The PDK used here is ASAP7 with modified .lib files: the timing, capacitance and power values were changed, while the .lef, .gds and wire RC files are unchanged. All results below are for the modified .lib, and differ from what the original PDK gives.

==> config.mk <==
export PLATFORM = asap7
export DESIGN_NAME = rggen_indirect_access_master
export DESIGN_NICKNAME = d
export VERILOG_FILES = /design/src/rtl/rggen_rtl_pkg.sv /design/src/rtl/rggen_indirect_access_master.sv
export SDC_FILE = /design/constraint.sdc
export NUM_CORES = 1
export LEC_CHECK = 0
export BUFFER_PORTS_ARGS = -buffer_cell BUFx2_ASAP7_75t_R
export CAP_MARGIN = 30
export CELL_PAD_IN_SITES_DETAIL_PLACEMENT = 1
export CELL_PAD_IN_SITES_GLOBAL_PLACEMENT = 1
export CORE_MARGIN = 0.5
export CORE_UTILIZATION = 38
export CORNER = WC
export DETAILED_ROUTE_END_ITERATION = 12
export MAX_ROUTING_LAYER = M5
export PLACE_DENSITY = 0.9
export RECOVER_POWER = 50
export SLEW_MARGIN = 20
export SYNTH_ARGS = -nofsm -noshare
export SYNTH_HDL_FRONTEND = slang
export SYNTH_SLANG_ARGS = --single-unit
export TNS_END_PERCENT = 10
export WC_NLDM_LIB_FILES = /design/modified/asap7sc7p5t_AO_RVT_SS_nldm_211120.lib /design/modified/asap7sc7p5t_INVBUF_RVT_SS_nldm_220122.lib /design/modified/asap7sc7p5t_OA_RVT_SS_nldm_211120.lib /design/modified/asap7sc7p5t_SIMPLE_RVT_SS_nldm_211120.lib /design/modified/asap7sc7p5t_SEQ_RVT_SS_nldm_220123.lib
==> constraint.sdc <==
# times in ps, capacitances in fF
create_clock -name i_clk -period 255 [get_ports i_clk]
set_input_delay 63.75 -clock i_clk [delete_from_list [all_inputs] [get_ports i_clk]]
set_output_delay 63.75 -clock i_clk [all_outputs]
set_load 1 [all_outputs]
==> src/rtl/rggen_rtl_pkg.sv <==
// Shared register-bus definitions: completion status encoding, access type,
// and small helpers used by the indirect access master.
package rggen_rtl_pkg;

  typedef enum logic [1:0] {
    RGGEN_OKAY         = 2'b00,
    RGGEN_EXOKAY       = 2'b01,
    RGGEN_SLAVE_ERROR  = 2'b10,
    RGGEN_DECODE_ERROR = 2'b11
  } rggen_status;

  // Bit 0 set means the access carries write data.
  typedef enum logic [1:0] {
    RGGEN_POSTED_WRITE = 2'b01,
    RGGEN_READ         = 2'b10,
    RGGEN_WRITE        = 2'b11
  } rggen_access;

  // OKAY and EXOKAY both count as success; the error codes share bit 1.
  function automatic logic rggen_status_ok(logic [1:0] status);
    return !status[1];
  endfunction

  function automatic rggen_access rggen_access_from_write(logic write);
    return write ? RGGEN_WRITE : RGGEN_READ;
  endfunction

endpackage

==> src/rtl/rggen_indirect_access_master.sv <==
// Indirect register access initiator: writes the index register, then reads
// or writes the shared data register, and returns one response. The last
// successfully written index is cached so a repeated index can skip the
// index write.
module rggen_indirect_access_master
  import rggen_rtl_pkg::*;
#(
  parameter int                         ADDRESS_WIDTH        = 8,
  parameter int                         BUS_WIDTH            = 32,
  parameter int                         INDEX_WIDTH          = 1,
  parameter logic [ADDRESS_WIDTH-1:0]   INDEX_ADDRESS        = '0,
  parameter logic [ADDRESS_WIDTH-1:0]   DATA_ADDRESS         = '0,
  parameter int                         INDEX_LSB            = 0,
  parameter bit                         SKIP_REDUNDANT_INDEX = 1'b1
)(
  input  logic                     i_clk,
  input  logic                     i_rst,
  input  logic                     i_cmd_valid,
  output logic                     o_cmd_ready,
  input  logic                     i_cmd_write,
  input  logic [INDEX_WIDTH-1:0]   i_cmd_index,
  input  logic [BUS_WIDTH-1:0]     i_cmd_data,
  input  logic [BUS_WIDTH/8-1:0]   i_cmd_strobe,
  output logic                     o_rsp_valid,
  input  logic                     i_rsp_ready,
  output logic [BUS_WIDTH-1:0]     o_rsp_data,
  output logic [1:0]               o_rsp_status,
  output logic                     o_bus_valid,
  output logic                     o_bus_write,
  output logic [ADDRESS_WIDTH-1:0] o_bus_address,
  output logic [BUS_WIDTH-1:0]     o_bus_write_data,
  output logic [BUS_WIDTH/8-1:0]   o_bus_strobe,
  input  logic                     i_bus_ready,
  input  logic [1:0]               i_bus_status,
  input  logic [BUS_WIDTH-1:0]     i_bus_read_data
);

  localparam int STRB_W = BUS_WIDTH / 8;

  typedef enum logic [1:0] {
    IDLE,
    INDEX,
    DATA,
    RESPOND
  } state_e;

  state_e                 state;
  rggen_access            cmd_access;
  logic [INDEX_WIDTH-1:0] cmd_index_q;
  logic [BUS_WIDTH-1:0]   cmd_data_q;
  logic [STRB_W-1:0]      cmd_strobe_q;
  logic [INDEX_WIDTH-1:0] index_cache;
  logic                   cache_valid;

  logic                   index_hit;
  logic                   data_write;
  logic [BUS_WIDTH-1:0]   data_wdata;
  logic [STRB_W-1:0]      data_strobe;

  // Index value placed at its field position, every other bit zero.
  function automatic logic [BUS_WIDTH-1:0] index_word(logic [INDEX_WIDTH-1:0] idx);
    return BUS_WIDTH'(idx) << INDEX_LSB;
  endfunction

  assign index_hit = SKIP_REDUNDANT_INDEX && cache_valid && (i_cmd_index == index_cache);

  // Data-phase request: taken straight from the command port when the data
  // phase starts from IDLE (index skip), otherwise from the latched command.
  always_comb begin
    data_write  = cmd_access == RGGEN_WRITE;
    data_wdata  = cmd_data_q;
    data_strobe = cmd_strobe_q;
    if (state == IDLE) begin
      data_write  = i_cmd_write;
      data_wdata  = i_cmd_data;
      data_strobe = i_cmd_strobe;
    end
    if (!data_write) begin
      data_strobe = '1;
    end
  end

  // Access sequencer with registered command, bus and response outputs.
  always_ff @(posedge i_clk) begin
    if (i_rst) begin
      state            <= IDLE;
      cmd_access       <= RGGEN_READ;
      cmd_index_q      <= '0;
      cmd_data_q       <= '0;
      cmd_strobe_q     <= '0;
      index_cache      <= '0;
      cache_valid      <= 1'b0;
      o_cmd_ready      <= 1'b1;
      o_rsp_valid      <= 1'b0;
      o_rsp_data       <= '0;
      o_rsp_status     <= '0;
      o_bus_valid      <= 1'b0;
      o_bus_write      <= 1'b0;
      o_bus_address    <= '0;
      o_bus_write_data <= '0;
      o_bus_strobe     <= '0;
    end else begin
      case (state)
        IDLE: begin
          if (i_cmd_valid) begin
            cmd_access   <= rggen_access_from_write(i_cmd_write);
            cmd_index_q  <= i_cmd_index;
            cmd_data_q   <= i_cmd_data;
            cmd_strobe_q <= i_cmd_strobe;
            o_cmd_ready  <= 1'b0;
            o_bus_valid  <= 1'b1;
            if (index_hit) begin
              state            <= DATA;
              o_bus_write      <= data_write;
              o_bus_address    <= DATA_ADDRESS;
              o_bus_write_data <= data_wdata;
              o_bus_strobe     <= data_strobe;
            end else begin
              state            <= INDEX;
              o_bus_write      <= 1'b1;
              o_bus_address    <= INDEX_ADDRESS;
              o_bus_write_data <= index_word(i_cmd_index);
              o_bus_strobe     <= '1;
            end
          end
        end

        INDEX: begin
          if (i_bus_ready) begin
            if (rggen_status_ok(i_bus_status)) begin
              index_cache      <= cmd_index_q;
              cache_valid      <= 1'b1;
              state            <= DATA;
              o_bus_write      <= data_write;
              o_bus_address    <= DATA_ADDRESS;
              o_bus_write_data <= data_wdata;
              o_bus_strobe     <= data_strobe;
            end else begin
              // The index register state is unknown after an error.
              cache_valid      <= 1'b0;
              state            <= RESPOND;
              o_rsp_valid      <= 1'b1;
              o_rsp_status     <= i_bus_status;
              o_rsp_data       <= '0;
              o_bus_valid      <= 1'b0;
              o_bus_write      <= 1'b0;
              o_bus_address    <= '0;
              o_bus_write_data <= '0;
              o_bus_strobe     <= '0;
            end
          end
        end

        DATA: begin
          if (i_bus_ready) begin
            state            <= RESPOND;
            o_rsp_valid      <= 1'b1;
            o_rsp_status     <= i_bus_status;
            o_rsp_data       <= (cmd_access == RGGEN_WRITE) ? '0 : i_bus_read_data;
            o_bus_valid      <= 1'b0;
            o_bus_write      <= 1'b0;
            o_bus_address    <= '0;
            o_bus_write_data <= '0;
            o_bus_strobe     <= '0;
          end
        end

        RESPOND: begin
          if (i_rsp_ready) begin
            state       <= IDLE;
            o_rsp_valid <= 1'b0;
            o_cmd_ready <= 1'b1;
          end
        end

        default: state <= IDLE;
      endcase
    end
  end

endmodule

==> asap7_excerpts/config.mk <==
# Some lines of asap7/config.mk
# A value set with ?= is a default, which the design's own settings replace.
export DONT_USE_CELLS          = *x1p*_ASAP7* *xp*_ASAP7*
export DONT_USE_CELLS          += SDF* ICG*
export IO_PLACER_H             ?= M4
export IO_PLACER_V             ?= M5
export PLACE_DENSITY ?= 0.60
export MIN_ROUTING_LAYER       ?= M2
export MIN_CLK_ROUTING_LAYER   ?= M4
export MAX_ROUTING_LAYER       ?= M7
==> asap7_excerpts/tech.lef <==
# Some lines of asap7/lef/asap7_tech_1x_201209.lef
LAYER M2
  TYPE ROUTING ;
  DIRECTION HORIZONTAL ;
  WIDTH 0.018 ;
  PITCH 0.045 0.036 ;
END M2
LAYER M3
  TYPE ROUTING ;
  DIRECTION VERTICAL ;
  PITCH 0.036 ;
  WIDTH 0.018 ;
END M3
LAYER M4
  TYPE ROUTING ;
  DIRECTION HORIZONTAL ;
  PITCH 0.048 ;
  WIDTH 0.024 ;
END M4
LAYER M5
  TYPE ROUTING ;
  DIRECTION VERTICAL ;
  PITCH 0.048 ;
  WIDTH 0.024 ;
END M5
LAYER M6
  TYPE ROUTING ;
  DIRECTION HORIZONTAL ;
  PITCH 0.064 ;
  WIDTH 0.032 ;
END M6
LAYER M7
  TYPE ROUTING ;
  DIRECTION VERTICAL ;
  PITCH 0.064 ;
  WIDTH 0.032 ;
  TYPE ROUTING ;
  DIRECTION VERTICAL ;
END M7
# Some lines of asap7/lef/asap7sc7p5t_28_R_1x_220121a.lef
SITE asap7sc7p5t
  CLASS CORE ;
  SIZE 0.054 BY 0.270 ;
END asap7sc7p5t
==> asap7_excerpts/setRC.tcl <==
# Some lines of asap7/setRC.tcl
# kohm/um and fF/um, for estimates until the routed wires are extracted.
set_layer_rc -layer M2 -resistance 4.62311E-02 -capacitance 1.84542E-01
set_layer_rc -layer M3 -resistance 3.63251E-02 -capacitance 1.53955E-01
set_layer_rc -layer M4 -resistance 2.03083E-02 -capacitance 1.89434E-01
set_layer_rc -layer M5 -resistance 1.93005E-02 -capacitance 1.71593E-01
set_layer_rc -layer M6 -resistance 1.18619E-02 -capacitance 1.76146E-01
set_layer_rc -layer M7 -resistance 1.25311E-02 -capacitance 1.47030E-01
set_wire_rc -signal -resistance 3.23151E-02 -capacitance 1.73323E-01
set_wire_rc -clock -resistance 5.13971E-02 -capacitance 1.44549E-01
==> asap7_excerpts/modified/cells.lib <==
/* modified .lib: these are not the original PDK's values */
/* Excerpt of the modified library that the flow read. It holds, for a selection of cell families,
   the type with the most total area after synthesis (run 1). It also covers part of the worst setup
   path after layout (run 1). Delay tables are given for some arcs of that path, cut to the rows and
   columns near its slews and loads. Of an arc's conditions, only those that set its delay on the
   path are kept. Further tables are examples, with their first few index points only. All files
   have the units and conditions of the first. Everything else is left out. */
/* /design/modified/asap7sc7p5t_AO_RVT_SS_nldm_211120.lib (modified) */
library (asap7sc7p5t_AO_RVT_SS_nldm_211120) {
  delay_model : table_lookup;
  capacitive_load_unit (1,ff);
  leakage_power_unit : "1pW";
  time_unit : "1ps";
  voltage_unit : "1V";
  nom_voltage : 0.63;
  lu_table_template (delay_template_7x7_x1) {
    variable_1 : input_net_transition;
    variable_2 : total_output_net_capacitance;
  }
  cell (AO21x1_ASAP7_75t_R) {
    area : 0.08748;
    leakage_power () {
      value : 1356.23;
    }
    pin (Y) {
      direction : output;
      function : "(A1 * A2) + (B)";
      max_capacitance : 46.08;
      timing () {
        related_pin : "A1";
        timing_sense : positive_unate;
        timing_type : combinational;
        cell_rise (delay_template_7x7_x1) {
          index_1 ("5, 10");
          index_2 ("0.72, 1.44");
          values ( \
            "21.8321, 26.4778", \
            "22.9493, 27.5977" \
          );
        }
      }
    }
    pin (A1) {
      direction : input;
      capacitance : 0.499071;
    }
    pin (A2) {
      direction : input;
      capacitance : 0.512404;
    }
    pin (B) {
      direction : input;
      capacitance : 0.513267;
    }
  }
}
/* /design/modified/asap7sc7p5t_INVBUF_RVT_SS_nldm_220122.lib (modified) */
library (asap7sc7p5t_INVBUF_RVT_SS_nldm_211120) {
  lu_table_template (delay_template_7x7_x1) {
    variable_1 : input_net_transition;
    variable_2 : total_output_net_capacitance;
  }
  power_lut_template (power_template_7x7_x1) {
    variable_1 : input_transition_time;
    variable_2 : total_output_net_capacitance;
  }
  cell (BUFx2_ASAP7_75t_R) {
    area : 0.0729;
    leakage_power () {
      value : 3243.75;
    }
    pin (Y) {
      direction : output;
      function : "A";
      max_capacitance : 92.16;
      internal_power () {
        related_pin : "A";
        rise_power (power_template_7x7_x1) {
          index_1 ("5, 10, 20");
          index_2 ("1.44, 2.88");
          values ( \
            "0.257436, 0.269161", \
            "0.253877, 0.26521", \
            "0.246047, 0.25565" \
          );
        }
      }
    }
    pin (A) {
      direction : input;
      capacitance : 0.54702;
    }
  }
  cell (BUFx3_ASAP7_75t_R) {
    area : 0.08748;
    pin (Y) {
      direction : output;
      function : "A";
      max_capacitance : 92.16;
      timing () {
        related_pin : "A";
        timing_sense : positive_unate;
        timing_type : combinational;
        cell_fall (delay_template_7x7_x1) {
          index_1 ("20, 40");
          index_2 ("1.44, 2.88, 5.76");
          values ( \
            "19.857, 22.0944, 25.8261", \
            "24.4459, 26.6662, 30.4119" \
          );
        }
      }
    }
    pin (A) {
      direction : input;
      capacitance : 0.634724;
    }
  }
  cell (INVx1_ASAP7_75t_R) {
    area : 0.04374;
    leakage_power () {
      value : 1188.03;
    }
    pin (Y) {
      direction : output;
      function : "!A";
      max_capacitance : 46.08;
      timing () {
        related_pin : "A";
        timing_sense : negative_unate;
        timing_type : combinational;
        cell_rise (delay_template_7x7_x1) {
          index_1 ("5, 10, 20");
          index_2 ("0.72, 1.44, 2.88");
          values ( \
            "8.54499, 12.576, 20.5357", \
            "10.0667, 14.1256, 22.0943", \
            "13.0806, 17.2248, 25.2114" \
          );
        }
      }
    }
    pin (A) {
      direction : input;
      capacitance : 0.729245;
    }
  }
}
/* /design/modified/asap7sc7p5t_OA_RVT_SS_nldm_211120.lib (modified) */
library (asap7sc7p5t_OA_RVT_SS_nldm_211120) {
  lu_table_template (delay_template_7x7_x1) {
    variable_1 : input_net_transition;
    variable_2 : total_output_net_capacitance;
  }
  power_lut_template (power_template_7x7_x1) {
    variable_1 : input_transition_time;
    variable_2 : total_output_net_capacitance;
  }
  cell (OA211x2_ASAP7_75t_R) {
    area : 0.11664;
    leakage_power () {
      value : 1818.22;
    }
    pin (Y) {
      direction : output;
      function : "(A1 * B * C) + (A2 * B * C)";
      max_capacitance : 92.16;
      internal_power () {
        related_pin : "C";
        when : "(!A1 * A2 * B)";
        rise_power (power_template_7x7_x1) {
          index_1 ("5, 10");
          index_2 ("1.44, 2.88");
          values ( \
            "0.145646, 0.149463", \
            "0.144961, 0.148789" \
          );
        }
      }
    }
    pin (A1) {
      direction : input;
      capacitance : 0.434417;
    }
    pin (A2) {
      direction : input;
      capacitance : 0.462147;
    }
    pin (B) {
      direction : input;
      capacitance : 0.350344;
    }
    pin (C) {
      direction : input;
      capacitance : 0.36015;
    }
  }
  cell (OA21x2_ASAP7_75t_R) {
    area : 0.10206;
    pin (Y) {
      direction : output;
      function : "(A1 * B) + (A2 * B)";
      max_capacitance : 92.16;
      timing () {
        related_pin : "A2";
        timing_sense : positive_unate;
        timing_type : combinational;
        cell_rise (delay_template_7x7_x1) {
          index_1 ("5, 10, 20, 40");
          index_2 ("1.44, 2.88, 5.76");
          values ( \
            "17.7509, 21.2155, 27.2785", \
            "18.6827, 22.1656, 28.2385", \
            "20.6546, 24.1021, 30.1639", \
            "24.4466, 27.8792, 33.9214" \
          );
        }
      }
    }
    pin (A1) {
      direction : input;
      capacitance : 0.492485;
    }
    pin (A2) {
      direction : input;
      capacitance : 0.521207;
    }
    pin (B) {
      direction : input;
      capacitance : 0.510344;
    }
  }
}
/* /design/modified/asap7sc7p5t_SIMPLE_RVT_SS_nldm_211120.lib (modified) */
library (asap7sc7p5t_SIMPLE_RVT_SS_nldm_211120) {
  lu_table_template (delay_template_7x7_x1) {
    variable_1 : input_net_transition;
    variable_2 : total_output_net_capacitance;
  }
  cell (AND3x1_ASAP7_75t_R) {
    area : 0.08748;
    leakage_power () {
      value : 1764.13;
    }
    pin (Y) {
      direction : output;
      function : "(A * B * C)";
      max_capacitance : 46.08;
      timing () {
        related_pin : "B";
        timing_sense : positive_unate;
        timing_type : combinational;
        cell_rise (delay_template_7x7_x1) {
          index_1 ("40, 80");
          index_2 ("0.72, 1.44");
          values ( \
            "23.9851, 27.3155", \
            "28.3422, 31.8132" \
          );
        }
      }
    }
    pin (A) {
      direction : input;
      capacitance : 0.548668;
    }
    pin (B) {
      direction : input;
      capacitance : 0.511133;
    }
    pin (C) {
      direction : input;
      capacitance : 0.510343;
    }
  }
  cell (NAND2x1_ASAP7_75t_R) {
    area : 0.08748;
    leakage_power () {
      value : 1458.46;
    }
    pin (Y) {
      direction : output;
      function : "(!A) + (!B)";
      max_capacitance : 46.08;
      timing () {
        related_pin : "A";
        timing_sense : negative_unate;
        timing_type : combinational;
        cell_rise (delay_template_7x7_x1) {
          index_1 ("5, 10");
          index_2 ("0.72, 1.44");
          values ( \
            "11.1712, 14.7134", \
            "12.3983, 15.9709" \
          );
        }
      }
    }
    pin (A) {
      direction : input;
      capacitance : 0.906401;
    }
    pin (B) {
      direction : input;
      capacitance : 0.905955;
    }
  }
  cell (NOR2x1_ASAP7_75t_R) {
    area : 0.08748;
    leakage_power () {
      value : 1474.26;
    }
    pin (Y) {
      direction : output;
      function : "(!A * !B)";
      max_capacitance : 46.08;
      timing () {
        related_pin : "A";
        timing_sense : negative_unate;
        timing_type : combinational;
        cell_rise (delay_template_7x7_x1) {
          index_1 ("5, 10");
          index_2 ("0.72, 1.44");
          values ( \
            "9.34295, 12.4585", \
            "10.4365, 13.5751" \
          );
        }
      }
    }
    pin (A) {
      direction : input;
      capacitance : 1.09064;
    }
    pin (B) {
      direction : input;
      capacitance : 1.10856;
    }
  }
  cell (OR2x2_ASAP7_75t_R) {
    area : 0.08748;
    leakage_power () {
      value : 2381.07;
    }
    pin (Y) {
      direction : output;
      function : "(A) + (B)";
      max_capacitance : 92.16;
      timing () {
        related_pin : "A";
        timing_sense : positive_unate;
        timing_type : combinational;
        cell_rise (delay_template_7x7_x1) {
          index_1 ("5, 10, 20");
          index_2 ("1.44, 2.88, 5.76");
          values ( \
            "17.4931, 21.0514, 27.4915", \
            "18.7559, 22.3108, 28.7712", \
            "21.1486, 24.6943, 31.1392" \
          );
        }
      }
    }
    pin (A) {
      direction : input;
      capacitance : 0.496686;
    }
    pin (B) {
      direction : input;
      capacitance : 0.511162;
    }
  }
  cell (TIELOx1_ASAP7_75t_R) {
    area : 0.04374;
    leakage_power () {
      value : 2.07358;
    }
    pin (L) {
      direction : output;
      function : "0";
    }
  }
  cell (XNOR2x2_ASAP7_75t_R) {
    area : 0.16038;
    leakage_power () {
      value : 5772.73;
    }
    pin (Y) {
      direction : output;
      function : "(A * B) + (!A * !B)";
      max_capacitance : 92.16;
    }
    pin (A) {
      direction : input;
      capacitance : 1.07361;
    }
    pin (B) {
      direction : input;
      capacitance : 1.02196;
    }
  }
  cell (XOR2x2_ASAP7_75t_R) {
    area : 0.16038;
    pin (Y) {
      direction : output;
      function : "(A * !B) + (!A * B)";
      max_capacitance : 92.16;
      timing () {
        related_pin : "A";
        timing_sense : negative_unate;
        timing_type : combinational;
        when : "B";
        cell_rise (delay_template_7x7_x1) {
          index_1 ("10, 20");
          index_2 ("1.44, 2.88");
          values ( \
            "42.3012, 47.4096", \
            "45.1605, 50.3155" \
          );
        }
      }
    }
    pin (A) {
      direction : input;
      capacitance : 1.00823;
    }
    pin (B) {
      direction : input;
      capacitance : 1.07238;
    }
  }
}
/* /design/modified/asap7sc7p5t_SEQ_RVT_SS_nldm_220123.lib (modified) */
library (asap7sc7p5t_SEQ_RVT_SS_nldm_220123) {
  lu_table_template (delay_template_7x7) {
    variable_1 : input_net_transition;
    variable_2 : total_output_net_capacitance;
  }
  power_lut_template (passive_power_template_7x1) {
    variable_1 : input_transition_time;
  }
  cell (DFFHQNx1_ASAP7_75t_R) {
    area : 0.2916;
    leakage_power () {
      value : 3463.06;
    }
    pin (QN) {
      direction : output;
      function : "IQN";
      max_capacitance : 46.08;
      timing () {
        related_pin : "CLK";
        timing_sense : non_unate;
        timing_type : rising_edge;
        cell_fall (delay_template_7x7) {
          index_1 ("5, 10, 20");
          index_2 ("0.72, 1.44, 2.88");
          values ( \
            "48.9497, 54.8486, 64.1339", \
            "50.2369, 56.1327, 65.4273", \
            "52.8062, 58.702, 67.9899" \
          );
        }
      }
    }
    pin (CLK) {
      direction : input;
      capacitance : 0.576163;
      internal_power () {
        when : "(!D * !QN)";
        fall_power (passive_power_template_7x1) {
          index_1 ("5, 10");
          values ( \
            "0.758187, 0.754654" \
          );
        }
      }
    }
    pin (D) {
      direction : input;
      capacitance : 0.676897;
    }
    ff (IQN,IQNN) {
      clocked_on : "CLK";
      next_state : "!D";
    }
  }
}
The following results are with the modified .lib, not the original.
---- After elaboration in Yosys (flattened, before gate mapping) ----
Index checks and enable logic that the tools add are counted.
word-level totals
  flip-flop bits (word level) ............. 125
  latch bits .............................. 0
  memory bits (writable) .................. 0
  memory bits (read-only) ................. 0
  input port bits ......................... 77
  output and inout bits ................... 82
  memories ................................ 0
operators by class
  add/subtract/negate cells ............... 0
  multiply operators ...................... 0
  divide/modulo/power cells ............... 0
  order comparisons ....................... 0
  equality and inequality tests ........... 11
  shift operators ......................... 0
  multiplexer cells ....................... 55
  bitwise logic cells ..................... 1
  reduce and logical (&&, ||, !) cells .... 18
operator list
  kind                  count
  $mux W32              10
  $pmux W32 S3          1
  $pmux W32 S2          1
  $mux W4               7
  $mux W1               18
  $mux W2               8
  $mux W8               2
  $pmux W8 S2           1
  $pmux W4 S3           1
  $reduce_and A4 Y1     3
  $ne A2 B2 Y1 const B  5
  $reduce_and A5 Y1     2
  $pmux W1 S3           3
  $reduce_and A3 Y1     3
  $pmux W2 S4           1
  $eq A2 B2 Y1 const B  3
  $reduce_bool A2 Y1    3
  $reduce_bool A3 Y1    2
  $pmux W2 S2           1
  $reduce_and A2 Y1     2
  $eq A2 B1 Y1 const B  1
  $logic_not A2 Y1      1
  $ne A2 B1 Y1 const B  1
  $pmux W1 S2           1
  4 further kinds       4

---- Depth between registers and ports, before layout ----
Gate-level depths: netlist (run 1).
  depth in word-level cells ............... 6
  gate-level depth with buffers ........... 9
  gate-level depth less buffers ........... 5

---- Worst setup path before layout (run 1) ----
OpenSTA, ideal clock, no wires.
  path type ............................... reg-to-reg
  from .................................... reg state[0]
  to ...................................... reg o_bus_write_data[1]
  data arrival time ....................... 266.5 ps
  data required time ...................... 236.2 ps
  slack ................................... -30.4 ps
  cell stages (with the launch flop) ...... 9
  buffers on the path ..................... 3
  clock period less this slack ............ 285.4 ps
  cell sequence ........................... DFFHQNx1 -> AND2x2 -> AO21x1 -> AO21x1 -> BUFx6f -> BUFx2 -> OAI21x1 -> OA211x2 -> BUFx3
on the way
  cells in the longest elaborated chain, start to end .. 5
RTL lines
  what                                RTL line                                                                  source
  from (decl)                         rggen_indirect_access_master.sv:47                                        state_e state;
  from (signal assigned)              rggen_indirect_access_master.sv:86                                        state <= IDLE;
  from (signal assigned)              rggen_indirect_access_master.sv:113                                       state <= DATA;
  from (signal assigned)              rggen_indirect_access_master.sv:119                                       state <= INDEX;
  $logic_not A2 Y1                    rggen_indirect_access_master.sv:73, rggen_indirect_access_master.sv:103
  $mux W32                            rggen_indirect_access_master.sv:73                                        if (state == IDLE) begin
  $mux W32, on equally long branches  rggen_indirect_access_master.sv:130, rggen_indirect_access_master.sv:112
  $mux W32, on equally long branches  rggen_indirect_access_master.sv:129, rggen_indirect_access_master.sv:105
  $pmux W32 S3                        rggen_indirect_access_master.sv:103                                       case (state)
  to (signal assigned)                rggen_indirect_access_master.sv:116                                       o_bus_write_data <= data_wdata;
  to (signal assigned)                rggen_indirect_access_master.sv:122                                       o_bus_write_data <= index_word(i_cmd_index);
  to (signal assigned)                rggen_indirect_access_master.sv:136                                       o_bus_write_data <= data_wdata;
  to (decl)                           rggen_indirect_access_master.sv:31                                        output logic [BUS_WIDTH-1:0] o_bus_write_data,
Parallel ways exist; a longest one is shown, timed or not. The select of a mux whose other input is x is not followed.
A chain may end at the register's enable or synchronous reset.

---- Worst setup path after layout (run 1) ----
  from .................................... reg state[0]
  to ...................................... reg o_rsp_data[22]
on the way
  cells in the longest elaborated chain, start to end .. 3
RTL lines
  what                                                                 RTL line                             source
  $eq A2 B1 Y1 / $eq A2 B2 Y1 (equally long branches)                  rggen_indirect_access_master.sv:103
  $ne A2 B2 Y1 (no line) / $reduce_bool A2 Y1 (equally long branches)  -
  $reduce_and A4 Y1 (no line)                                          -
  to (signal assigned)                                                 rggen_indirect_access_master.sv:159  o_rsp_data <= (cmd_access == RGGEN_WRITE) ? '0 : i_bus_read_data;
  to (decl)                                                            rggen_indirect_access_master.sv:26   output logic [BUS_WIDTH-1:0] o_rsp_data,
Parallel ways exist; a longest one is shown, timed or not.

---- Cells and area after synthesis (run 1), for the excerpt's cell types ----
instances and area
  cell                           count  area (sq um)
  DFFHQNx1                       116    33.826
  OA211x2                        72     8.398
  BUFx2                          96     6.998
  NOR2x1                         70     6.124
  NAND2x1                        46     4.024
  AND3x1                         44     3.849
  INVx1                          84     3.674
  AO21x1                         40     3.499
  OA21x2                         34     3.470
  BUFx3                          28     2.449
  OR2x2                          3      0.262
  XNOR2x2                        1      0.160
  XOR2x2                         1      0.160
  TIELOx1                        1      0.044
  types not in the excerpt (15)  72     9.054
  all cells                      708    85.993

---- Worst setup path after layout (run 1), arc by arc ----
Loads are pin plus wire capacitance. Wire resistance can move a delay away from a plain table lookup.
launch
  path type ............................... reg-to-reg
  launch clock arrival .................... 78.8 ps
arcs
  cell      arc        transitions   wire delay to the input (ps)  slew at the input (ps)  load (fF)  arc delay (ps)
  DFFHQNx1  CLK to QN  rise to fall  0.0                           17.0                    1.88       60.7
  BUFx3     A to Y     fall to fall  0.1                           32.3                    4.96       27.3
  XOR2x2    A to Y     fall to rise  0.3                           16.7                    2.21       46.9
  AND3x2    C to Y     rise to rise  0.2                           21.8                    6.69       37.0
  BUFx12f   A to Y     rise to rise  1.4                           35.2                    24.62      23.4
  AND3x1    B to Y     rise to rise  10.1                          40.8                    0.63       23.6
  OA21x2    A2 to Y    rise to rise  0.0                           10.9                    0.94       17.6
at the end point
  data arrival time ....................... 327.7 ps
  data required time ...................... 318.5 ps
  slack ................................... -9.2 ps

The following results are with the modified .lib, not the original.
==> out/results.ini, run 1 <==
[outcome]
outcome=finished, violations left
violations=negative setup slack

[global_route]
m2_usage_pct=19.9
grt_util_all_layers_pct=11.3
m3_usage_pct=16.9
grt.overflow.total=0
grt_max_degree=76
m4_usage_pct=3.19
first_global_vias=5983
busiest_layer=M2
grt_first_pass_wirelength_um=2930

[sta]
slew_violations=0
hold_slack_ps=14.0
tightest_slew_ps=88.9
fin_ws_ps=-9.21
skew_ps=6.38
min_period_ps=264
fin_crit_sh_pct=104
clock.fmax_mhz=3780
hold_viol_final=0
report.final.setup_viol=67
slew_headroom_pct=72.2
rsz0062_at_grt=true

[yosys]
synth_area_um2=86.0
synthFlopType=DFFHQNx1
ys_seq_area_share_pct=39.3
synth.area.top_cells=DFFHQNx1, OA211x2, BUFx2, NOR2x1, NAND2x1
yosys.area.top_type_share_pct=39.3
synth_cell_type_count=29
avgSynthCellArea_um2=0.121
yosys.area.top_type=DFFHQNx1
ys_ff_latch=116
synthCells=708
yosys_warnings=1
async_reset_ff_share_pct=0

[clock_tree]
cts_buffers=17
cts_tree=built
root_buffer=BUFx4
clkSinkCount=116
clock_latency_ps=81
clock_path_buffers=2
ctsHoldBuffers=0
cts.reportedPaths.clkPinSlew_ps=18
htree_levels=4

[floorplan]
core_um2=222
design.portCount=159
rows=55
initial_core_util_pct=38.7
dieWidth_um=16.0
die_y_um=16.0
die_area_um2=257

[routing]
ant_nets=0
vias_per_cell=6.56
drt_iter0_markers=92
first_pass_iters=4
drcViolationCount=0
wirelength_um=1850
via_count=6079
wl_per_cell_um=1.99

[placement]
dpl_cell_area_um2=94.8
dp_cells=886
dp.final_hpwl_um=1260
io_buffers=150
routabilityCongestion=0.549

[power_and_ir_drop]
seqPwrFrac_pct=35.7
ir_drop_uv=8080
p_int_mw=2.23
p_per_area_nw_per_um2=29700
p_comb_share_pct=38.7
p_clk_share_pct=25.6
p_total_mw=3.03
p_switching_uw=807
p_leak_nw=1730
sw_frac_of_total_pct=26.6

[finish]
final_util_pct=46.0
area_growth_pct=18.8
final_cell_count_no_fill=927
layout_commonest_cell=BUFx2
nets=881
drive_gt1_share_pct=43.9
n_antenna_cell=0
final_cell_mix=BUFx2, DFFHQNx1, INVx1, OA211x2, NOR2x1
fill_cells=1454
final_area_um2=102

[setup_path]
slowest_delay_ps=61
slowest_stage=DFFHQNx1
crit_family=flip-flops
worstSetupPathType=flip-flop to flip-flop
path_max_fanout=26
worst_setup_path_end_kind=flip-flop
cp.required_ps=318
path_buf_inv=2
start_kind=flip-flop
worstPathArrival_ps=328
cp_cell_sequence=BUFx3, XOR2x2, AND3x2, BUFx12f, AND3x1, OA21x2

[min_path]
hold_class=input port to flip-flop

[flow_run]
cap_violations=0

## routing by layer
metal	routed length (um)	part of all wire [%]	vias up
M4	155	8.4	62
M1	-	-	2445
M5	50	2.7	0
M2	756	41	3258
M3	882	48	314
M7	0	0	-
M6	0	0	0
## registers in the layout, summed over array words and instances, names as in the netlist
| signal | count |
|---|---|
| index_cache | 1 |
| state | 2 |
| cache_valid | 1 |
| o_bus_valid | 1 |
| o_bus_write_data | 32 |
| cmd_strobe_q | 4 |
| cmd_index_q | 1 |
| o_rsp_valid | 1 |
| o_bus_strobe | 4 |
| o_rsp_status | 2 |
| o_bus_write | 1 |
| cmd_data_q | 32 |
| cmd_access | 1 |
| o_cmd_ready | 1 |
| o_rsp_data | 32 |
## cell families (layout without fill, tap and decap cells)
kind of cell,Yosys count,count (layout),share of synthesized area [%]
buf+inv,218,320,16.9
flops,116,116,39.3
other cells,1,8,0.0509
compound gates,198,198,25.8
simple gates,173,173,17.6
xor+xnor,2,2,0.373
## area by class of cell
cell class | instances | area (um2) | area share (%)
clock buffers | 20 | 4.16 | 4.07
flip-flops and latches | 116 | 33.8 | 33.1
clock inverters | 12 | 1.72 | 1.68
inverters | 85 | 3.75 | 3.67
repair buffers | 203 | 17.4 | 17.0
multi-input cells | 373 | 37.8 | 37.0
tie cells | 8 | 0.350 | 0.343
well taps | 110 | 3.21 | 3.14
## repair_timing
action                                  CTS  global route
cloned                                    4             1
pin swaps                                13            12
endpoints found under the setup margin   77            91
setup buffers                             4             0
gates resized for setup                  17             2
## cell usage after synthesis, types with 4 or more instances
cell      count
NAND2x1      46
AND3x1       44
BUFx6f        4
AND2x2        5
OAI21x1      33
NOR2x1       70
INVx1        84
AO221x1       5
OA21x2       34
AO21x1       40
OA211x2      72
BUFx3        28
AOI211x1      8
BUFx2        96
DFFHQNx1    116
## per-stage QoR
| stage | setup TNS, ps | worst slack (ps) |
|---|---|---|
| final | -292 | -9.21 |
| after global routing | -824 | -14.3 |
| after CTS | -280 | -6.39 |
| after detailed placement | -643 | -16.3 |
| after global placement | -538 | -14.3 |
| after floorplan | -1328 | -20.2 |
## worst paths after layout
path	startpoint	endpoint	slack (ps)	cells past startpoint
worst max-delay path	state[0]$_SDFFE_PP0P_	o_rsp_data[22]$_SDFFE_PP0P_	-9	6
worst min-delay path	i_cmd_data[12]	cmd_data_q[12]$_SDFFE_PP0P_	14	2
worst max register to register	state[0]$_SDFFE_PP0P_	o_rsp_data[22]$_SDFFE_PP0P_	-9	6
worst min register to register	o_bus_strobe[0]$_SDFFE_PP0P_	o_bus_strobe[0]$_SDFFE_PP0P_	65	1
## power by group through the flow
stage / Sequential (mW) / Clock [mW] / Combinational, mW
3_5_place_dp: 1.10 / 0 / 1.09
2_1_floorplan: 1.10 / 0 / 0.989
5_1_grt: 1.09 / 0.798 / 1.23
4_1_cts: 1.08 / 0.784 / 1.17
6_report: 1.08 / 0.776 / 1.17
3_3_place_gp: 1.10 / 0 / 1.08
Power figures use the tool's default switching activity.
==> run 2: changes to the inputs <==
--- a/config.mk
+++ b/config.mk
@@ -20,5 +20,4 @@
 export SYNTH_ARGS = -nofsm -noshare
 export SYNTH_HDL_FRONTEND = slang
 export SYNTH_SLANG_ARGS = --single-unit
-export TNS_END_PERCENT = 10
 export WC_NLDM_LIB_FILES = /design/modified/asap7sc7p5t_AO_RVT_SS_nldm_211120.lib /design/modified/asap7sc7p5t_INVBUF_RVT_SS_nldm_220122.lib /design/modified/asap7sc7p5t_OA_RVT_SS_nldm_211120.lib /design/modified/asap7sc7p5t_SIMPLE_RVT_SS_nldm_211120.lib /design/modified/asap7sc7p5t_SEQ_RVT_SS_nldm_220123.lib
The following results are with the modified .lib, not the original.
==> out/results.ini, run 2 (synthesis gave the netlist of run 1 again) <==
[sta]
rsz0062_at_grt=true  ; unchanged
report.final.setup_viol=61  ; was 67
hold_viol_final=0  ; unchanged
tightest_slew_ps=108  ; was 88.9 ps
fin_ws_ps=-12.1  ; was -9.21 ps
min_period_ps=267  ; was 264 ps
fin_crit_sh_pct=105  ; was 104%
skew_ps=5.34  ; was 6.38 ps
tns_ps=-444  ; was -292 ps
clock.fmax_mhz=3740  ; was 3780 MHz
slew_headroom_pct=66.3  ; was 72.2%
slew_violations=0  ; unchanged

[finish]
layout_commonest_cell=BUFx2  ; unchanged
multi_input_area_um2=38.2  ; was 37.8 um2
drive_gt1_share_pct=45.6  ; was 43.9%
final_area_um2=105  ; was 102 um2
final_cell_mix=BUFx2, DFFHQNx1, INVx1, OA211x2, NOR2x1  ; unchanged
area_growth_pct=22.3  ; was 18.8%
final_cell_count_no_fill=948  ; was 927
fill_cells=1478  ; was 1454
nets=902  ; was 881
ff_latch_area_um2=33.8  ; unchanged
n_antenna_cell=0  ; unchanged
reg_top3=cmd_data_q x32, o_bus_write_data x32, o_rsp_data x32  ; unchanged

[setup_path]
r2r_end=o_bus_write_data[12]$_SDFFE_PP0P_  ; was o_rsp_data[22]$_SDFFE_PP0P_
worstPathArrival_ps=331  ; was 328 ps
worst_setup_path_end_kind=flip-flop  ; unchanged
cp-startpoint=state[0]$_SDFFE_PP0P_  ; unchanged
rrSetupSlack_ps=-12  ; was -9 ps
path_max_fanout=8  ; was 26
r2r_cells=8  ; was 6
start_kind=flip-flop  ; unchanged
cp-endpoint=o_bus_write_data[12]$_SDFFE_PP0P_  ; was o_rsp_data[22]$_SDFFE_PP0P_
rr_startpoint=state[0]$_SDFFE_PP0P_  ; unchanged
worstSetupPathType=flip-flop to flip-flop  ; unchanged
cp.required_ps=318  ; about the same

[global_route]
first_global_vias=6077  ; was 5983
grt_first_pass_wirelength_um=2850  ; was 2930 um
grt_max_degree=47  ; was 76
grt_util_all_layers_pct=11.0  ; was 11.3%
grt.overflow.total=0  ; unchanged

[routing]
wl_per_cell_um=1.97  ; was 1.99 um
ant_nets=0  ; unchanged
vias_per_cell=6.56  ; about the same
drcViolationCount=0  ; unchanged
drt_iter0_markers=89  ; was 92
wirelength_um=1870  ; was 1850 um
first_pass_iters=3  ; was 4
via_count=6216  ; was 6079

[floorplan]
core_um2=222  ; unchanged
dieWidth_um=16.0  ; unchanged
die_area_um2=257  ; unchanged
die_y_um=16.0  ; unchanged
rows=55  ; unchanged
design.portCount=159  ; unchanged
initial_core_util_pct=38.7  ; unchanged

[clock_tree]
clkSinkCount=116  ; unchanged
htree_levels=4  ; unchanged
root_buffer=BUFx4  ; unchanged
cts.reportedPaths.clkPinSlew_ps=17  ; was 18 ps
clock_path_buffers=2  ; unchanged
cts_tree=built  ; unchanged
cts_buffers=17  ; unchanged
clock_latency_ps=79  ; was 81 ps

[placement]
dp.final_hpwl_um=1260  ; about the same
dp_cells=897  ; was 886
routabilityCongestion=0.581  ; was 0.549
io_buffers=150  ; unchanged
dpl_cell_area_um2=95.5  ; was 94.8 um2

[outcome]
violations=negative setup slack  ; unchanged
outcome=finished, violations left  ; unchanged

[power_and_ir_drop]
ir_drop_uv=9480  ; was 8080 uV
p_per_area_nw_per_um2=30600  ; was 29700 nW/um2
p_leak_nw=1910  ; was 1730 nW

[min_path]
hold_class=input port to flip-flop  ; unchanged

[flow_run]
cap_violations=0  ; unchanged

-- run 2: changes by cell type in the layout (fill, tap and decap cells not counted), moves of 2 or more --
cell,previous run,this run
BUFx3,6,17
BUFx12f,4,13
BUFx10,16,20
AND3x4,0,2
BUFx24,2,0
CKINVDCx5p33,2,0
INVx6,5,3
-- run 2: worst min path at each step --
stage	depth (start not counted)	start	slack, ps	endpoint
5_1_grt	2	i_cmd_data[23]	9	cmd_data_q[23]$_SDFFE_PP0P_
2_1_floorplan	1	o_bus_write_data[0]$_SDFFE_PP0P_	63	o_bus_write_data[0]$_SDFFE_PP0P_
3_5_place_dp	1	o_bus_strobe[2]$_SDFFE_PP0P_	65	o_bus_strobe[2]$_SDFFE_PP0P_
6_report	2	i_cmd_data[20]	15	cmd_data_q[20]$_SDFFE_PP0P_
4_1_cts	2	i_cmd_data[23]	12	cmd_data_q[23]$_SDFFE_PP0P_
3_3_place_gp	1	o_bus_write_data[0]$_SDFFE_PP0P_	65	o_bus_write_data[0]$_SDFFE_PP0P_
-- run 2: per-layer routing --
layer	track usage [%]	vias to the layer above	part of all wire [%]	routed length, um
M1	-	2491	-	-
M7	-	-	0	0
M5	3.31	0	4.4	82
M2	19.2	3302	40	738
M4	3.35	89	8.6	161
M3	15.9	334	47	882
M6	-	0	0	0
-- run 2: metrics by stage --
stage	utilization [%]	setup WS [ps]	power (mW)	hold slack (ps)
after global routing	47.3	-19.6	3.30	9.46
after detailed placement	43.0	-13.6	2.18	65.1
after global placement	43.0	-12.5	2.16	64.6
final	47.3	-12.1	3.22	14.8
after floorplan	-	-20.2	2.16	62.6
after CTS	46.0	-8.34	3.07	11.6
-- run 2: repair_timing --
action	CTS	global route
hold buffers	0	0
pin swaps	2	41
gates resized for setup	8	42
setup buffers	1	10
endpoints found under the setup margin	52	70
cloned	5	5
-- run 2: worst max-delay path, cell delays in order, from the launching register on --
cell and delay, ps:
DFFHQNx1 64, BUFx3 24, INVx2 9, AO21x1 37, AO21x2 39, BUFx6f 21, BUFx6f 23, OAI21x1 6
OA211x2 23
-- run 2: power breakdown --
group,leakage [nW],internal [mW],switching [mW]
registers,346,1.03,0.0513
logic,1360,0.764,0.515
clock network,208,0.612,0.243
total,1910,2.41,0.809
-- run 2: final cells by class --
cell class	instances	area share (%)
Clock buffer	24	4.84
Clock inverter	8	0.804
Inverter	85	3.58
Multi-Input combinational cell	375	36.4
Sequential cell	116	32.2
Tap cell	110	3.05
Tie cell	8	0.333
Timing Repair Buffer	222	18.9
==> run 3: changes to the inputs <==
--- a/config.mk
+++ b/config.mk
@@ -5,7 +5,8 @@
 export SDC_FILE = /design/constraint.sdc
 export NUM_CORES = 1
 export LEC_CHECK = 0
-export BUFFER_PORTS_ARGS = -buffer_cell BUFx2_ASAP7_75t_R
+export ABC_CLOCK_PERIOD_IN_PS = 255
+export BUFFER_PORTS_ARGS = -buffer_cell BUFx4_ASAP7_75t_R
 export CAP_MARGIN = 30
 export CELL_PAD_IN_SITES_DETAIL_PLACEMENT = 1
 export CELL_PAD_IN_SITES_GLOBAL_PLACEMENT = 1
@@ -16,6 +17,7 @@
 export MAX_ROUTING_LAYER = M5
 export PLACE_DENSITY = 0.9
 export RECOVER_POWER = 50
+export SKIP_LAST_GASP = 1
 export SLEW_MARGIN = 20
 export SYNTH_ARGS = -nofsm -noshare
 export SYNTH_HDL_FRONTEND = slang
The following results are with the modified .lib, not the original.
==> out/results.ini, run 3 (synthesis gave the netlist of run 1 again) <==
[outcome]
outcome=finished, violations left  ; unchanged
violations=negative setup slack  ; unchanged

[routing]
via_count=6198  ; was 6216
wl_m4_um=138  ; was 161 um
drt_iter0_markers=161  ; was 89
wl_m2_um=739  ; was 738 um
drcViolationCount=0  ; unchanged
dr_wl_m3_um=927  ; was 882 um
first_pass_iters=4  ; was 3
ant_nets=0  ; unchanged
wirelength_um=1890  ; was 1870 um
vias_per_cell=6.51  ; was 6.56
wl_per_cell_um=1.99  ; was 1.97 um

[power_and_ir_drop]
ir_drop_uv=10800  ; was 9480 uV
sw_frac_of_total_pct=24.9  ; was 25.1%
p_leak_nw=2130  ; was 1910 nW
seqPwrFrac_pct=34.1  ; was 33.7%
p_int_mw=2.39  ; was 2.41 mW
p_switching_uw=794  ; was 809 uW
p_comb_share_pct=41.9  ; was 39.7%
p_per_area_nw_per_um2=29400  ; was 30600 nW/um2
p_clk_share_pct=23.9  ; was 26.6%

[sta]
fin_crit_sh_pct=106  ; was 105%
rsz0062_at_grt=true  ; unchanged
skew_ps=5.46  ; was 5.34 ps
slew_headroom_pct=68.6  ; was 66.3%
hold_viol_final=0  ; unchanged
slew_violations=0  ; unchanged
hold_slack_ps=22.6  ; was 14.8 ps
tightest_slew_ps=101  ; was 108 ps
clock.fmax_mhz=3700  ; was 3740 MHz
min_period_ps=270  ; was 267 ps
fin_ws_ps=-15.1  ; was -12.1 ps
report.final.setup_viol=89  ; was 61

[clock_tree]
root_buffer=BUFx4  ; unchanged
cts_tree=built  ; unchanged
clkSinkCount=116  ; unchanged
cts.reportedPaths.clkPinSlew_ps=15  ; was 17 ps
cts_buffers=17  ; unchanged
ctsHoldBuffers=0  ; unchanged
clock_path_buffers=2  ; unchanged
clock_latency_ps=79  ; about the same
htree_levels=4  ; unchanged

[placement]
dp.final_hpwl_um=1350  ; was 1260 um
post-place-ws_ps=-16.7  ; was -13.6 ps
routabilityCongestion=0.551  ; was 0.581
io_buffers=150  ; unchanged
dp_cells=902  ; was 897
dpl_cell_area_um2=100  ; was 95.5 um2

[setup_path]
slowest_stage=DFFHQNx1  ; unchanged
cp_cell_sequence=BUFx3, XOR2x2, AND3x4, BUFx12f, AND3x1, OA21x2  ; was BUFx3, INVx2, AO21x1, AO21x2, BUFx6f, BUFx6f, OAI21x1, OA211x2
rr_startpoint=state[0]$_SDFFE_PP0P_  ; unchanged
worst_setup_path_end_kind=flip-flop  ; unchanged
rrSetupSlack_ps=-15  ; was -12 ps
slowest_delay_ps=68  ; was 64 ps
r2r_end=o_rsp_data[18]$_SDFFE_PP0P_  ; was o_bus_write_data[12]$_SDFFE_PP0P_
cp.required_ps=318  ; about the same
worstSetupPathType=flip-flop to flip-flop  ; unchanged
worstPathArrival_ps=333  ; was 331 ps
r2r_cells=6  ; was 8
path_max_fanout=15  ; was 8
start_kind=flip-flop  ; unchanged

[finish]
fill_cells=1460  ; was 1478
area_growth_pct=26.2  ; was 22.3%
reg_top3=cmd_data_q x32, o_bus_write_data x32, o_rsp_data x32  ; unchanged
final_cell_count_no_fill=952  ; was 948
final_util_pct=48.9  ; was 47.3%
drive_gt1_share_pct=46.6  ; was 45.6%
n_antenna_cell=0  ; unchanged
layout_commonest_cell=BUFx4  ; was BUFx2
nets=906  ; was 902
final_area_um2=109  ; was 105 um2
final_cell_mix=BUFx4, DFFHQNx1, INVx1, OA211x2, NOR2x1  ; was BUFx2, DFFHQNx1, INVx1, OA211x2, NOR2x1

[floorplan]
initial_core_util_pct=38.7  ; unchanged
design.portCount=159  ; unchanged
dieWidth_um=16.0  ; unchanged
rows=55  ; unchanged
die_area_um2=257  ; unchanged
die_y_um=16.0  ; unchanged
core_um2=222  ; unchanged

[global_route]
grt_first_pass_wirelength_um=3040  ; was 2850 um
grt_util_all_layers_pct=11.8  ; was 11.0%
grt_max_degree=41  ; was 47
grt.overflow.total=0  ; unchanged
first_global_vias=6298  ; was 6077

[min_path]
hold_start=i_cmd_data[31]  ; was i_cmd_data[20]
holdPathStages=2  ; unchanged
holdPathEnd=cmd_data_q[31]$_SDFFE_PP0P_  ; was cmd_data_q[20]$_SDFFE_PP0P_
hold_class=input port to flip-flop  ; unchanged

[flow_run]
cap_violations=0  ; unchanged

-- run 3: cell types whose count changed in the layout (fill, tap and decap cells not counted), moves of 2 or more --
cell and delta:
BUFx2 -140, BUFx12f -5, INVx2 +3, BUFx6f -3, NAND2x2 +5, BUFx10 -3, INVx5 -2, BUFx4 +154
NAND2x1 -5
-- run 3: power groups by stage --
stage | logic, mW | clock network (mW) | registers [mW]
after floorplan | 1.06 | 0 | 1.10
after global placement | 1.19 | 0 | 1.10
after detailed placement | 1.20 | 0 | 1.10
after CTS | 1.28 | 0.768 | 1.09
after global routing | 1.39 | 0.783 | 1.09
final | 1.34 | 0.763 | 1.09
-- run 3: repair_timing --
item	4_1_cts	5_1_grt
setup buffers	3	12
pin swaps	8	5
gates resized for setup	15	16
setup endpoints to repair	64	88
cloned	5	0
-- run 3: worst max-delay path, delay by kind of cell (launching register included) --
| family | cells | cell delay [ps] |
|---|---|---|
| AOI/OAI and AO/OA | 1 | 18 |
| xor gates and xnor gates | 1 | 51 |
| buffers and inverters | 2 | 55 |
| DFF | 1 | 68 |
| and+or+nand+nor | 2 | 57 |
-- run 3: area by class of cell --
type	instances	area, um2	share of cell area, %
flip-flops and latches	116	33.8	31.2
clock inverters	9	0.787	0.725
repair buffers	227	23.8	21.9
well taps	110	3.21	2.95
clock buffers	23	4.46	4.11
multi-input cells	374	38.4	35.4
inverters	85	3.76	3.46
tie cells	8	0.350	0.322
-- run 3: worst max-delay path by stage --
stage	slack, ps	cells after the start	start	to
2_1_floorplan	-20	8	state[0]$_SDFFE_PP0P_	o_bus_write_data[1]$_SDFFE_PP0P_
3_3_place_gp	-15	7	i_cmd_valid	o_bus_write_data[19]$_SDFFE_PP0P_
3_5_place_dp	-17	7	i_cmd_valid	o_bus_write_data[26]$_SDFFE_PP0P_
4_1_cts	-12	7	state[0]$_SDFFE_PP0P_	o_bus_write_data[2]$_SDFFE_PP0P_
5_1_grt	-22	7	state[0]$_SDFFE_PP0P_	o_bus_write_data[2]$_SDFFE_PP0P_
6_report	-15	6	state[0]$_SDFFE_PP0P_	o_rsp_data[18]$_SDFFE_PP0P_
-- run 3: routing by layer --
metal  GRT usage, %  part of all wire, %
M2             19.7                   39
M3             18.1                   49
M4             3.21                  7.3
M5             3.37                  4.5
M6                -                    0
M7                -                    0
-- run 3: per-stage QoR --
stage,total power [mW],TNS (ps)
after floorplan,2.16,-632
after global placement,2.29,-498
after detailed placement,2.31,-598
after CTS,3.13,-569
after global routing,3.27,-1422
final,3.19,-769
